This design was run with a modified .lib file in place of the original IHP SG13G2 PDK's. Gate delays, capacitances and power were changed (see the excerpt below), so these are not the results of the original IHP SG13G2. The PDK's .lef, .gds and wire RC files are unchanged.

$ cat config.mk
export PLATFORM = ihp-sg13g2
export DESIGN_NAME = gumnut_ifetch_flat
export DESIGN_NICKNAME = d
export VERILOG_FILES = /design/src/rtl/gumnut_ifetch_if.sv /design/src/rtl/gumnut_ifetch.sv /design/src/flat_wrapper.sv
export SDC_FILE = /design/constraint.sdc
export NUM_CORES = 1
export LEC_CHECK = 0
export BUFFER_PORTS_ARGS = -buffer_cell sg13g2_buf_2
export CORE_ASPECT_RATIO = 0.75
export CORE_MARGIN = 20
export CORE_UTILIZATION = 60
export DETAILED_ROUTE_END_ITERATION = 10
export LIB_FILES = /design/modified/sg13g2_stdcell_typ_1p20V_25C.lib
export MAX_ROUTING_LAYER = Metal4
export PLACE_DENSITY = 0.88
export SLEW_MARGIN = 25
export SYNTH_ARGS = -nofsm -noshare
export SYNTH_HDL_FRONTEND = slang
export SYNTH_SLANG_ARGS = --single-unit
$ cat constraint.sdc
create_clock -name clk -period 3.45 [get_ports clk]
set_input_delay 0.1725 -clock clk [delete_from_list [all_inputs] [get_ports clk]]
set_output_delay 0.1725 -clock clk [all_outputs]
set_load 0.03 [all_outputs]
$ cat src/rtl/gumnut_ifetch_if.sv
// gumnut_ifetch_if: Wishbone-style read bus between the fetch unit and instruction memory
interface gumnut_ifetch_if;
    logic        inst_cyc_o;
    logic        inst_stb_o;
    logic [11:0] inst_adr_o;
    logic [17:0] inst_dat_i;
    logic        inst_ack_i;
    modport master (output inst_cyc_o, inst_stb_o, inst_adr_o, input inst_dat_i, inst_ack_i);
    modport slave (input inst_cyc_o, inst_stb_o, inst_adr_o, output inst_dat_i, inst_ack_i);
endinterface

$ cat src/rtl/gumnut_ifetch.sv
// gumnut_ifetch: Gumnut instruction fetch unit, owns the PC and runs read cycles on instruction memory
module gumnut_ifetch #(
    parameter logic [11:0] RESET_PC = 12'h000,
    parameter int unsigned TIMEOUT  = 15
) (
    input  logic                   clk,
    input  logic                   rst,
    input  logic                   cen,
    input  logic                   fetch_i,
    input  logic                   redirect_i,
    input  logic [11:0]            redirect_addr_i,
    gumnut_ifetch_if.master        bus,
    output logic [17:0]            inst_o,
    output logic                   ir_we_o,
    output logic [11:0]            pc_o,
    output logic                   busy_o,
    output logic                   err_o
);
    typedef enum logic [1:0] {IDLE, WAIT, GAP} state_t;
    localparam logic [7:0] LAST = 8'(TIMEOUT - 1);
    state_t      state, state_n;
    logic        cyc, cyc_n, we_n, err_n, pend, pend_n;
    logic [11:0] adr, adr_n, pc_n, tgt, tgt_n;
    logic [17:0] inst_n;
    logic [7:0]  cnt, cnt_n;
    assign bus.inst_cyc_o = cyc;
    assign bus.inst_stb_o = cyc;
    assign bus.inst_adr_o = adr;
    assign busy_o         = state != IDLE;
    always_comb begin
        state_n = state;
        pc_n    = pc_o;
        adr_n   = adr;
        cyc_n   = cyc;
        inst_n  = inst_o;
        we_n    = 1'b0;
        err_n   = 1'b0;
        cnt_n   = cnt;
        pend_n  = pend;
        tgt_n   = tgt;
        case (state)
            IDLE: begin
                pc_n = redirect_i ? redirect_addr_i : pc_o;
                if (cen && fetch_i) begin
                    state_n = WAIT;
                    cyc_n   = 1'b1;
                    adr_n   = pc_n;
                    cnt_n   = '0;
                end
            end
            WAIT: begin
                // ack beats timeout; a redirect seen during the cycle discards the word
                if (bus.inst_ack_i) begin
                    cyc_n   = 1'b0;
                    pend_n  = 1'b0;
                    cnt_n   = '0;
                    state_n = (redirect_i || pend) ? GAP : IDLE;
                    pc_n    = redirect_i ? redirect_addr_i : pend ? tgt : pc_o + 12'd1;
                    we_n    = !(redirect_i || pend);
                    inst_n  = we_n ? bus.inst_dat_i : inst_o;
                end else if (cnt == LAST) begin
                    cyc_n   = 1'b0;
                    pend_n  = 1'b0;
                    cnt_n   = '0;
                    err_n   = 1'b1;
                    state_n = IDLE;
                    pc_n    = redirect_i ? redirect_addr_i : pend ? tgt : pc_o;
                end else begin
                    cnt_n  = cnt + 8'd1;
                    pend_n = pend || redirect_i;
                    tgt_n  = redirect_i ? redirect_addr_i : tgt;
                end
            end
            GAP: begin
                state_n = WAIT;
                cyc_n   = 1'b1;
                pc_n    = redirect_i ? redirect_addr_i : pc_o;
                adr_n   = pc_n;
                cnt_n   = '0;
            end
            default: state_n = IDLE;
        endcase
    end
    always_ff @(posedge clk) begin
        if (rst) begin
            state   <= IDLE;
            pc_o    <= RESET_PC;
            adr     <= '0;
            cyc     <= 1'b0;
            inst_o  <= '0;
            ir_we_o <= 1'b0;
            err_o   <= 1'b0;
            cnt     <= '0;
            pend    <= 1'b0;
            tgt     <= '0;
        end else begin
            state   <= state_n;
            pc_o    <= pc_n;
            adr     <= adr_n;
            cyc     <= cyc_n;
            inst_o  <= inst_n;
            ir_we_o <= we_n;
            err_o   <= err_n;
            cnt     <= cnt_n;
            pend    <= pend_n;
            tgt     <= tgt_n;
        end
    end
endmodule

$ cat src/flat_wrapper.sv
// flat-port wrapper written by rule: the top's interface ports become plain ports
module gumnut_ifetch_flat 
#(
    parameter logic [11:0] RESET_PC = 12'h000,
    parameter int unsigned TIMEOUT  = 15
)
  (clk, rst, cen, fetch_i, redirect_i, redirect_addr_i, inst_o, ir_we_o, pc_o, busy_o, err_o, bus_inst_cyc_o, bus_inst_stb_o, bus_inst_adr_o, bus_inst_dat_i, bus_inst_ack_i);
  gumnut_ifetch_if bus_i ();
  input  logic clk;
  input  logic rst;
  input  logic cen;
  input  logic fetch_i;
  input  logic redirect_i;
  input  logic [11:0] redirect_addr_i;
  output logic [17:0] inst_o;
  output logic ir_we_o;
  output logic [11:0] pc_o;
  output logic busy_o;
  output logic err_o;
  output wire logic [$bits(bus_i.inst_cyc_o)-1:0] bus_inst_cyc_o;
  output wire logic [$bits(bus_i.inst_stb_o)-1:0] bus_inst_stb_o;
  output wire logic [$bits(bus_i.inst_adr_o)-1:0] bus_inst_adr_o;
  input wire logic [$bits(bus_i.inst_dat_i)-1:0] bus_inst_dat_i;
  input wire logic [$bits(bus_i.inst_ack_i)-1:0] bus_inst_ack_i;
  assign bus_inst_cyc_o = bus_i.inst_cyc_o;
  assign bus_inst_stb_o = bus_i.inst_stb_o;
  assign bus_inst_adr_o = bus_i.inst_adr_o;
  assign bus_i.inst_dat_i = bus_inst_dat_i;
  assign bus_i.inst_ack_i = bus_inst_ack_i;
  gumnut_ifetch #(.RESET_PC(RESET_PC), .TIMEOUT(TIMEOUT)) u_core (.clk(clk), .rst(rst), .cen(cen), .fetch_i(fetch_i), .redirect_i(redirect_i), .redirect_addr_i(redirect_addr_i), .bus(bus_i), .inst_o(inst_o), .ir_we_o(ir_we_o), .pc_o(pc_o), .busy_o(busy_o), .err_o(err_o));
endmodule
$ cat ihp-sg13g2_excerpts/config.mk
# Excerpt of ihp-sg13g2/config.mk
# A value set with ?= is a default, which the design's own settings replace.
export DONT_USE_CELLS += \
sg13g2_lgcp_1 \
sg13g2_sighold \
sg13g2_slgcp_1 \
sg13g2_dfrbp_2
export CORE_MARGIN ?= 17.5
export PLACE_DENSITY ?= 0.65
export MIN_ROUTING_LAYER    ?= Metal2
export MAX_ROUTING_LAYER    ?= Metal5
$ cat ihp-sg13g2_excerpts/tech.lef
# Excerpt of ihp-sg13g2/lef/sg13g2_tech.lef
LAYER Metal1
  TYPE ROUTING ;
  DIRECTION HORIZONTAL ;
  PITCH 0.42 ;
  WIDTH 0.16 ;
END Metal1
LAYER Metal2
  TYPE ROUTING ;
  DIRECTION VERTICAL ;
  PITCH 0.48 ;
  WIDTH 0.20 ;
END Metal2
LAYER Metal3
  TYPE ROUTING ;
  DIRECTION HORIZONTAL ;
  PITCH 0.42 ;
  WIDTH 0.20 ;
END Metal3
LAYER Metal4
  TYPE ROUTING ;
  DIRECTION VERTICAL ;
  PITCH 0.48 ;
  WIDTH 0.20 ;
END Metal4
LAYER Metal5
  TYPE ROUTING ;
  DIRECTION HORIZONTAL ;
  PITCH 0.42 ;
  WIDTH 0.20 ;
END Metal5
# Excerpt of ihp-sg13g2/lef/sg13g2_stdcell.lef
SITE CoreSite
  CLASS CORE ;
  SIZE 0.48 BY 3.78 ;
END CoreSite
$ cat ihp-sg13g2_excerpts/setRC.tcl
# Excerpt of ihp-sg13g2/setRC.tcl
# kohm/um and pF/um, for estimates until the routed wires are extracted.
set_layer_rc -layer Metal2 -resistance 2.53519E-03 -capacitance 1.69121E-04
set_layer_rc -layer Metal3 -resistance 1.54329E-03 -capacitance 1.82832E-04
set_layer_rc -layer Metal4 -resistance 6.31424E-04 -capacitance 1.66454E-04
set_layer_rc -layer Metal5 -resistance 6.84051E-04 -capacitance 8.57431E-05
set_wire_rc -signal -resistance 2.07259E-03 -capacitance 1.73072E-04
set_wire_rc -clock -resistance 2.48603E-03 -capacitance 1.44812E-04
$ cat ihp-sg13g2_excerpts/modified/cells.lib
/* Modified .lib (not the original IHP SG13G2 values) */
/* Excerpt of the modified library that the flow read. It holds, for a selection of cell families,
   the type with the most total area after synthesis. It also covers part of the worst setup path
   after layout. Some of that path's arcs have their delay table, with only the index points near
   the path's slews and loads. The other tables are samples, cut to their first index points.
   Everything else is left out. */
/* /design/modified/sg13g2_stdcell_typ_1p20V_25C.lib (modified) */
library (sg13g2_stdcell_typ_1p20V_25C) {
  delay_model : table_lookup;
  capacitive_load_unit (1,pf);
  leakage_power_unit : "1pW";
  time_unit : "1ns";
  voltage_unit : "1V";
  input_threshold_pct_fall : 50;
  input_threshold_pct_rise : 50;
  nom_voltage : 1.2;
  output_threshold_pct_fall : 50;
  output_threshold_pct_rise : 50;
  slew_lower_threshold_pct_fall : 20;
  slew_lower_threshold_pct_rise : 20;
  slew_upper_threshold_pct_fall : 80;
  slew_upper_threshold_pct_rise : 80;
  power_lut_template (POWER_7x7ds1) {
    variable_1 : input_transition_time;
    variable_2 : total_output_net_capacitance;
  }
  lu_table_template (TIMING_DELAY_7x7ds1) {
    variable_1 : input_net_transition;
    variable_2 : total_output_net_capacitance;
  }
  power_lut_template (passive_POWER_7x1ds1) {
    variable_1 : input_transition_time;
  }
  cell (sg13g2_a21oi_1) {
    area : 9.072;
    cell_leakage_power : 104.174;
    pin (Y) {
      direction : "output";
      function : "!((A1*A2)+B1)";
      max_capacitance : 0.3;
      timing () {
        related_pin : "A1";
        timing_sense : negative_unate;
        timing_type : combinational;
        cell_rise (TIMING_DELAY_7x7ds1) {
          index_1 ("0.0966, 0.174, 0.3294");
          index_2 ("0.001, 0.0234, 0.039");
          values ( \
            "0.0973481, 0.282957, 0.404169", \
            "0.116227, 0.319526, 0.44228", \
            "0.139683, 0.384016, 0.514824" \
          );
        }
      }
      internal_power () {
        related_pin : "B1";
        rise_power (POWER_7x7ds1) {
          index_1 ("0.0186, 0.0966");
          index_2 ("0.001, 0.0234, 0.039");
          values ( \
            "0.00244731, 0.00293559, 0.00289055", \
            "0.00238244, 0.00266401, 0.00271643" \
          );
        }
      }
    }
    pin (A1) {
      direction : "input";
      capacitance : 0.00379754;
    }
    pin (A2) {
      direction : "input";
      capacitance : 0.00384236;
    }
    pin (B1) {
      direction : "input";
      capacitance : 0.00362665;
    }
  }
  cell (sg13g2_and2_1) {
    area : 9.072;
    cell_leakage_power : 147.243;
    pin (X) {
      direction : "output";
      function : "(A*B)";
      max_capacitance : 0.3;
      timing () {
        related_pin : "A";
        timing_sense : positive_unate;
        timing_type : combinational;
        cell_rise (TIMING_DELAY_7x7ds1) {
          index_1 ("0.0186, 0.0966");
          index_2 ("0.001, 0.0234, 0.039");
          values ( \
            "0.0928165, 0.189115, 0.250299", \
            "0.137882, 0.235543, 0.296621" \
          );
        }
      }
    }
    pin (A) {
      direction : "input";
      capacitance : 0.00373756;
    }
    pin (B) {
      direction : "input";
      capacitance : 0.0037281;
    }
  }
  cell (sg13g2_buf_1) {
    area : 7.2576;
    cell_leakage_power : 109.214;
    pin (X) {
      direction : "output";
      function : "A";
      max_capacitance : 0.3;
      timing () {
        related_pin : "A";
        timing_sense : positive_unate;
        timing_type : combinational;
        cell_rise (TIMING_DELAY_7x7ds1) {
          index_1 ("0.174, 0.3294");
          index_2 ("0.039, 0.0648");
          values ( \
            "0.387961, 0.518165", \
            "0.445597, 0.575213" \
          );
        }
        cell_fall (TIMING_DELAY_7x7ds1) {
          index_1 ("0.0966, 0.174, 0.3294");
          index_2 ("0.001, 0.0234, 0.039");
          values ( \
            "0.154721, 0.257266, 0.320524", \
            "0.190812, 0.29587, 0.359325", \
            "0.240232, 0.352206, 0.415489" \
          );
        }
      }
    }
    pin (A) {
      direction : "input";
      capacitance : 0.00276134;
    }
  }
  cell (sg13g2_dfrbpq_1) {
    area : 48.9888;
    cell_leakage_power : 444.149;
    pin (Q) {
      direction : "output";
      function : "IQ";
      max_capacitance : 0.3;
      timing () {
        related_pin : "CLK";
        timing_sense : non_unate;
        timing_type : rising_edge;
        cell_rise (TIMING_DELAY_7x7ds1) {
          index_1 ("0.0186, 0.0966");
          index_2 ("0.001, 0.0234, 0.039, 0.0648");
          values ( \
            "0.271983, 0.385507, 0.460877, 0.585931", \
            "0.337356, 0.451881, 0.527453, 0.651884" \
          );
        }
      }
    }
    pin (CLK) {
      direction : "input";
      capacitance : 0.00290816;
      internal_power () {
        rise_power (passive_POWER_7x1ds1) {
          index_1 ("0.0186, 0.0966");
          values ( \
            "0.0208785, 0.0201483" \
          );
        }
      }
    }
    pin (D) {
      direction : "input";
      capacitance : 0.0014906;
    }
    pin (RESET_B) {
      direction : "input";
      capacitance : 0.00534099;
    }
    ff (IQ,IQN) {
      clear : "RESET_B'";
      clocked_on : "CLK";
      next_state : "D";
    }
  }
  cell (sg13g2_inv_1) {
    area : 5.4432;
    cell_leakage_power : 47.2524;
    pin (Y) {
      direction : "output";
      function : "!(A)";
      max_capacitance : 0.3;
      timing () {
        related_pin : "A";
        timing_sense : negative_unate;
        timing_type : combinational;
        cell_rise (TIMING_DELAY_7x7ds1) {
          index_1 ("0.0186, 0.0966, 0.174");
          index_2 ("0.001, 0.0234");
          values ( \
            "0.0273511, 0.112913", \
            "0.0529784, 0.169414", \
            "0.0657809, 0.21417" \
          );
        }
      }
    }
    pin (A) {
      direction : "input";
      capacitance : 0.00352696;
    }
  }
  cell (sg13g2_mux2_1) {
    area : 18.144;
    cell_leakage_power : 197.071;
    pin (X) {
      direction : "output";
      function : "(!S*A0)+(S*A1)";
      max_capacitance : 0.3;
      timing () {
        related_pin : "A0";
        timing_sense : positive_unate;
        timing_type : combinational;
        cell_rise (TIMING_DELAY_7x7ds1) {
          index_1 ("0.0186, 0.0966");
          index_2 ("0.001, 0.0234, 0.039");
          values ( \
            "0.102647, 0.1944, 0.252074", \
            "0.148788, 0.240974, 0.298773" \
          );
        }
      }
    }
    pin (A0) {
      direction : "input";
      capacitance : 0.00375374;
    }
    pin (A1) {
      direction : "input";
      capacitance : 0.00389422;
    }
    pin (S) {
      direction : "input";
      capacitance : 0.00681792;
    }
  }
  cell (sg13g2_nand2_1) {
    area : 7.2576;
    cell_leakage_power : 58.4968;
    pin (Y) {
      direction : "output";
      function : "!(A*B)";
      max_capacitance : 0.3;
      timing () {
        related_pin : "B";
        timing_sense : negative_unate;
        timing_type : combinational;
        cell_fall (TIMING_DELAY_7x7ds1) {
          index_1 ("0.3294, 0.6408");
          index_2 ("0.001, 0.0234");
          values ( \
            "0.120033, 0.321862", \
            "0.151743, 0.425484" \
          );
        }
      }
      internal_power () {
        related_pin : "B";
        rise_power (POWER_7x7ds1) {
          index_1 ("0.0186, 0.0966, 0.174");
          index_2 ("0.001, 0.0234");
          values ( \
            "0.00341431, 0.00367255", \
            "0.00314729, 0.00343428", \
            "0.00335092, 0.00332634" \
          );
        }
      }
    }
    pin (A) {
      direction : "input";
      capacitance : 0.00346312;
    }
    pin (B) {
      direction : "input";
      capacitance : 0.00357374;
    }
  }
  cell (sg13g2_nand2b_1) {
    area : 9.072;
    pin (Y) {
      direction : "output";
      function : "!(!A_N*B)";
      max_capacitance : 0.3;
      timing () {
        related_pin : "B";
        timing_sense : negative_unate;
        timing_type : combinational;
        cell_fall (TIMING_DELAY_7x7ds1) {
          index_1 ("0.0966, 0.174, 0.3294");
          index_2 ("0.0234, 0.039, 0.0648");
          values ( \
            "0.218356, 0.302701, 0.440537", \
            "0.25848, 0.347029, 0.486798", \
            "0.324701, 0.4241, 0.573659" \
          );
        }
      }
    }
    pin (A_N) {
      direction : "input";
      capacitance : 0.00269062;
    }
    pin (B) {
      direction : "input";
      capacitance : 0.00363044;
    }
  }
  cell (sg13g2_nor2_1) {
    area : 7.2576;
    cell_leakage_power : 60.5342;
    pin (Y) {
      direction : "output";
      function : "!(A+B)";
      max_capacitance : 0.3;
    }
    pin (A) {
      direction : "input";
      capacitance : 0.0040441;
    }
    pin (B) {
      direction : "input";
      capacitance : 0.00388235;
    }
  }
  cell (sg13g2_nor3_2) {
    area : 16.3296;
    pin (Y) {
      direction : "output";
      function : "!(A+B+C)";
      max_capacitance : 0.6;
      timing () {
        related_pin : "C";
        timing_sense : negative_unate;
        timing_type : combinational;
        cell_rise (TIMING_DELAY_7x7ds1) {
          index_1 ("0.174, 0.3294");
          index_2 ("0.001, 0.0468, 0.078");
          values ( \
            "0.0955219, 0.357331, 0.514529", \
            "0.117862, 0.425001, 0.586969" \
          );
        }
      }
    }
    pin (A) {
      direction : "input";
      capacitance : 0.00766039;
    }
    pin (B) {
      direction : "input";
      capacitance : 0.00764989;
    }
    pin (C) {
      direction : "input";
      capacitance : 0.00741056;
    }
  }
  cell (sg13g2_o21ai_1) {
    area : 9.072;
    cell_leakage_power : 74.7176;
    pin (Y) {
      direction : "output";
      function : "!((A1+A2)*B1)";
      max_capacitance : 0.3;
      timing () {
        related_pin : "A1";
        timing_sense : negative_unate;
        timing_type : combinational;
        cell_rise (TIMING_DELAY_7x7ds1) {
          index_1 ("0.0186, 0.0966, 0.174");
          index_2 ("0.001, 0.0234, 0.039");
          values ( \
            "0.0795414, 0.266116, 0.393871", \
            "0.113464, 0.304678, 0.43277", \
            "0.135522, 0.33768, 0.466241" \
          );
        }
      }
    }
    pin (A1) {
      direction : "input";
      capacitance : 0.00492246;
    }
    pin (A2) {
      direction : "input";
      capacitance : 0.00487728;
    }
    pin (B1) {
      direction : "input";
      capacitance : 0.00468606;
    }
  }
  cell (sg13g2_or4_1) {
    area : 14.5152;
    cell_leakage_power : 115.421;
    pin (X) {
      direction : "output";
      function : "(A+B+C+D)";
      max_capacitance : 0.3;
      timing () {
        related_pin : "A";
        timing_sense : positive_unate;
        timing_type : combinational;
        cell_rise (TIMING_DELAY_7x7ds1) {
          index_1 ("0.0186, 0.0966");
          index_2 ("0.001, 0.0234");
          values ( \
            "0.0790335, 0.160513", \
            "0.129437, 0.210738" \
          );
        }
      }
    }
    pin (A) {
      direction : "input";
      capacitance : 0.00297603;
    }
    pin (B) {
      direction : "input";
      capacitance : 0.00287172;
    }
    pin (C) {
      direction : "input";
      capacitance : 0.00283405;
    }
    pin (D) {
      direction : "input";
      capacitance : 0.00273963;
    }
  }
  cell (sg13g2_tiehi) {
    area : 7.2576;
    cell_leakage_power : 38.3236;
    pin (L_HI) {
      direction : "output";
      function : "1";
    }
  }
  cell (sg13g2_xor2_1) {
    area : 14.5152;
    cell_leakage_power : 129.372;
    pin (X) {
      direction : "output";
      function : "(A^B)";
      max_capacitance : 0.3;
      timing () {
        related_pin : "A";
        timing_sense : non_unate;
        timing_type : combinational;
        cell_rise (TIMING_DELAY_7x7ds1) {
          index_1 ("0.0186, 0.0966, 0.174");
          index_2 ("0.001, 0.0234");
          values ( \
            "0.073995, 0.24024", \
            "0.110048, 0.281946", \
            "0.132111, 0.317054" \
          );
        }
      }
    }
    pin (A) {
      direction : "input";
      capacitance : 0.00654961;
    }
    pin (B) {
      direction : "input";
      capacitance : 0.0058546;
    }
  }
}
# results with the modified .lib
# Word level (Yosys, flattened, before mapping)
# Index checks and enable logic that the tools add are counted.
# classes
n_addsub	2
eq_ne	6
muxes	26
bitwise_logic	4
reduce_logical	18
# op_table
cell	count
two-way mux 12 bit	8
one-hot mux 12 bit (2 select lines)	2
two-way mux 8 bit	3
one-hot mux 8 bit (3 select lines)	1
adder 12 x 1 -> 12 bit, second input constant	1
AND reduction 3 bit	3
adder 8 x 1 -> 8 bit, second input constant	1
== test 8 x 4 -> 1 bit, second input constant	1
two-way mux 2 bit	4
two-way mux 1 bit	6
one-hot mux 2 bit (3 select lines)	1
AND reduction 2 bit	3
nonzero test 2 bit	3
OR reduction 3 bit	2
!= test 4 x 3 -> 1 bit, second input constant	1
NOT 1 bit	4
AND reduction 4 bit	1
!= test 3 x 2 -> 1 bit, second input constant	1
one-hot mux 1 bit (3 select lines)	1
nonzero test 3 bit	1
== test 2 x 1 -> 1 bit, second input constant	1
== test 2 bit, second input constant	1
logical NOT 2 bit	1
!= test 2 x 1 -> 1 bit, second input constant	1
other kinds (4)	4
# totals
ff_bits	68
in_bits	36
out_inout_bits	47
elab_cells	66

# Logic depth before layout (Yosys ltp)
# logic_depth
depth_word	5
depth_mapped	7
mapped_depth_nobuf	5

# Least setup slack after synthesis
# No wires, ideal clock.
# synth_path
kind	flip-flop to flip-flop
startpoint	register u_core.pc_o[0]
endpoint	register u_core.pc_o[7]
setup_ps	210
t_arrival_ps	1801
required_time_ps	3240
setup_slack_ps	1438
path_stages_with_launch	6
n_path_buf	0
cell_sequence	dfrbpq_1 nand4_1 nor3_1 nand4_1 nand3b_1 a21o_1
# synth_via
elab_chain_cells	5
# synth_rtl
element	line	rtl
start: declaration	gumnut_ifetch.sv:15	output logic [11:0] pc_o,
start signal: assignment	gumnut_ifetch.sv:98	pc_o <= pc_n;
adder 12 x 1 -> 12 bit	gumnut_ifetch.sv:58	pc_n = redirect_i ? redirect_addr_i : pend ? tgt : pc_o + 12'd1;
two-way mux 12 bit (2 in a row)	gumnut_ifetch.sv:58	
two-way mux 12 bit	gumnut_ifetch.sv:53	if (bus.inst_ack_i) begin
one-hot mux 12 bit (2 select lines)	gumnut_ifetch.sv:41	case (state)
# No other way between the ends.
# A chain may end at the register's enable or synchronous reset.

# Worst setup path in the final report
# layout_path
startpoint	register u_core.state[0]
endpoint	register u_core.tgt[1]
# layout_via
elab_chain_cells	2
# layout_rtl
element	line	rtl
start: declaration	gumnut_ifetch.sv:21	state_t state, state_n;
start signal: assignment	gumnut_ifetch.sv:97	state <= state_n;
== test 2 x 1 -> 1 bit	gumnut_ifetch.sv:41	
AND reduction 4 bit (no source line)	--	
end signal: assignment	gumnut_ifetch.sv:106	tgt <= tgt_n;
end: declaration	gumnut_ifetch.sv:23	logic [11:0] adr, adr_n, pc_n, tgt, tgt_n;
# No other way between the ends.

# Use of the excerpt's cells after synthesis
# synth_cells_by_type
cell_type	count	area_um2
dfrbpq_1	68	3331.2
nand2_1	90	653.2
a21oi_1	55	499.0
nor2_1	41	297.6
o21ai_1	28	254.0
xor2_1	7	101.6
and2_1	11	99.8
buf_1	12	87.1
inv_1	12	65.3
nand2b_1	5	45.4
mux2_1	2	36.3
nor3_2	1	16.3
or4_1	1	14.5
tiehi	1	7.3
types not in the excerpt (23)	98	1117.5
all cells	432	6626.0

# Slew, load and delay along the final worst setup path
# Extracted parasitics: loads include the wires, and delays are computed at the effective capacitance, not at the whole load.
# layout_launch
kind	flip-flop to flip-flop
launch_clk_at_ns	0.7198
# layout_path_arcs
cell_type	arc	edges	wire_delay_in_ns	input_transition_ns	output_load_pF	arc_delay_ns
dfrbpq_1	CLK->Q	rise->rise	0.0000	0.0764	0.0383	0.5067
nand2b_1	B->Y	rise->fall	0.0005	0.2791	0.0248	0.3115
buf_1	A->X	fall->fall	0.0004	0.2320	0.0368	0.3711
nand2b_1	A_N->Y	fall->fall	0.0003	0.2184	0.0266	0.3029
nor3_2	C->Y	fall->rise	0.0002	0.2258	0.0344	0.3044
buf_1	A->X	rise->rise	0.0009	0.3010	0.0458	0.4688
nand2_1	B->Y	rise->fall	0.0003	0.3476	0.0097	0.2020
a21oi_1	A1->Y	fall->rise	0.0001	0.1365	0.0046	0.1386
# layout_path_end
t_arrival_ns	3.3286
required_time_ns	3.9266
setup_slack_ns	0.5981

# results with the modified .lib
==> qor.yml <==
status: "finished with violations"
violations: "fanout limit"
tritoncts: "built"
drc: 0
syn_inst: 432
dieWidth_um: 161
row_count: 23
skew_ns: 0.00660
final_nets: 674
ys_ff_latch: 68
clk_path_buf_depth: 2
drive_gt1_share_pct: 18.4
hp-class: "input pin to flop"
max_freq_mhz: 351
final_cell_count_no_fill: 648
rsz0062_at_grt: "no"
yosysMostFrequentCell: "nand2_1"
critPathRequiredTime_ns: 3.93
avgSynthCellArea_um2: 15.3
yosysSeqAreaShare_pct: 50.3
ys_warn_count: 1
syn_to_final_growth_pct: 33.6
port_buffers: 82
setup_viol_count_final: 0
die-height_um: 131
crit_fanout: 8
relSlewSlack_pct: 72.8
worstMarginPinSlew_ns: 0.682
num_tap_cells: 0
slowest_stage: "dfrbpq_1"
detail_route.wl_per_cell_um: 25.1
grt_usage_pct: 14.4
vias: 3773
io-pin-count: 83
power.density_nw_per_um2: 381
finalWirelength_mm: 16.3
ir_worst_vdd_uv: 4040
drtIter0Drc: 380
worst_setup_path_start_kind: "flop"
grt_pass1_wl_mm: 24.9
antenna_left: 0
power.leakage_uw: 0.137
place.gp.congestion: 0.661
critPathKind: "flop to flop"
clkTransAtPathRegs_ns: 0.08
drv_fanout: 1
cts_sinks: 68
antenna_found_initial: 0
cpPeakStageDelay_ns: 0.51
synth_cell_type_count: 37
cts_max_level: 4
period_minus_slack_ns: 2.85
drv_cap: 0
firstDrtPassIters: 5
insertion_delay_ns: 0.73
synth_top_area_share_pct: 50.3
synth.area.top_cells: "dfrbpq_1 50%, nand2_1 9.9%, a21oi_1 7.5%"
via_per_inst: 5.82
cpLargestDelayFamily: "simple AND/OR/NAND/NOR gates"
fin_crit_sh_pct: 82.7
root_buffer: "buf_4"
grt_pass1_vias: 3739
synth-main-ff-cell: "dfrbpq_1"
n_antenna_cell: 0
place_inst: 587
final-max-slew-violation-count: 0
die-area_um2: 21100
overflow: 0
synth_area_um2: 6630
post-synth-top-area-cell: "dfrbpq_1"
arrival_ns: 3.33
core_um2: 10500
power.total_uw: 3370
cp.buffers_inverters: 2
post_cts_resized: 0
finalHoldViolations: 0
dp_hpwl_mm: 12.0
grt_max_degree: 17
cts_buffers: 17
start_util_pct: 63.0
crit_chain: "nand2b_1, buf_1, nand2b_1, nor3_2, buf_1, nand2_1, a21oi_1"
crit_path_end_kind: "flop"
ys_top_cells_by_count: "90 x nand2_1, 68 x dfrbpq_1, 55 x a21oi_1"
totalNegativeSetupSlack_ns: 0
[registers in the layout (all words and copies together), names as in the netlist]
register / count
u_core.inst_o: 18
u_core.err_o: 1
u_core.ir_we_o: 1
u_core.bus.inst_adr_o: 12
u_core.bus.inst_cyc_o: 1
u_core.tgt: 12
u_core.state: 2
u_core.cnt: 8
u_core.pend: 1
u_core.pc_o: 12
[path summary, 6_finish.rpt]
| check | from | to | slack [ns] | cells after the start |
|---|---|---|---|---|
| setup reg to reg | u_core.state[0] | u_core.tgt[1] | 0.60 | 7 |
| setup / recovery | u_core.state[0] | u_core.tgt[1] | 0.60 | 7 |
| hold reg to reg | u_core.inst_o[12] | u_core.inst_o[12] | 0.55 | 2 |
| hold / removal | redirect_i | u_core.state[1] | 0.07 | 3 |
[per-layer routing]
layer	wire length, µm	part of all wire (%)	track usage [%]
Metal2	8110	50	26.0
Metal4	900	5.5	0.236
Metal5	0	0	-
Metal3	7260	45	16.4
[cells by family (layout without fill, tap and decap cells)]
group                     count (synthesis)  in the layout  share of synthesized area (%)
and+or+nand+nor                         211            211                           26.8
AOI/OAI and AO/OA                       101            101                           14.9
DFF                                      68             68                           50.3
buffers and inverters                    37            186                           4.82
xor gates and xnor gates                 12             12                           2.63
muxes                                     2              2                          0.548
other                                     1             68                          0.110
[cell type report]
type | count | area [µm²]
flip-flops and latches | 68 | 3330
multi-input cells | 326 | 2970
inverters | 13 | 72.6
tie cells | 68 | 494
fillers | 386 | 1670
clock buffers | 29 | 501
repair buffers | 144 | 1480
[repair_timing]
action,4_1_cts,5_1_grt
setup endpoints to repair,0,0
setup buffers,0,0
endpoints found under the hold margin,37,0
hold buffers,32,0
[cell usage in the layout, fill, tap and decap left out, types with 16 or more instances in the layout]
cell type,instances
dfrbpq_1,68
nor2_1,41
nand2_1,90
buf_1,30
nand3_1,20
tiehi,68
buf_2,94
dlygate4sd3_1,32
o21ai_1,28
buf_8,16
a21oi_1,55
[through the flow]
step           utilization, %  cell area (µm²)  hold slack, ns  worst slack (ns)
4_1_cts                  84.2             8850         0.00964             0.727
6_report                 84.2             8850          0.0668             0.598
3_3_place_gp             74.4             7830           0.470             0.985
5_1_grt                  84.2             8850          0.0415             0.403
2_1_floorplan               -             7110           0.345              1.44
3_5_place_dp             74.4             7830           0.477             0.788
[power breakdown]
group          internal, µW  switching (µW)
sequential             2060            19.5
clock                   786             256
combinational           125             131
[worst min-delay path, delay by kind of cell]
kind	cells	cell delay, ns
and+or+nand+nor	2	0.35
buffers and inverters	1	0.20
Power figures use the tool's default switching activity.
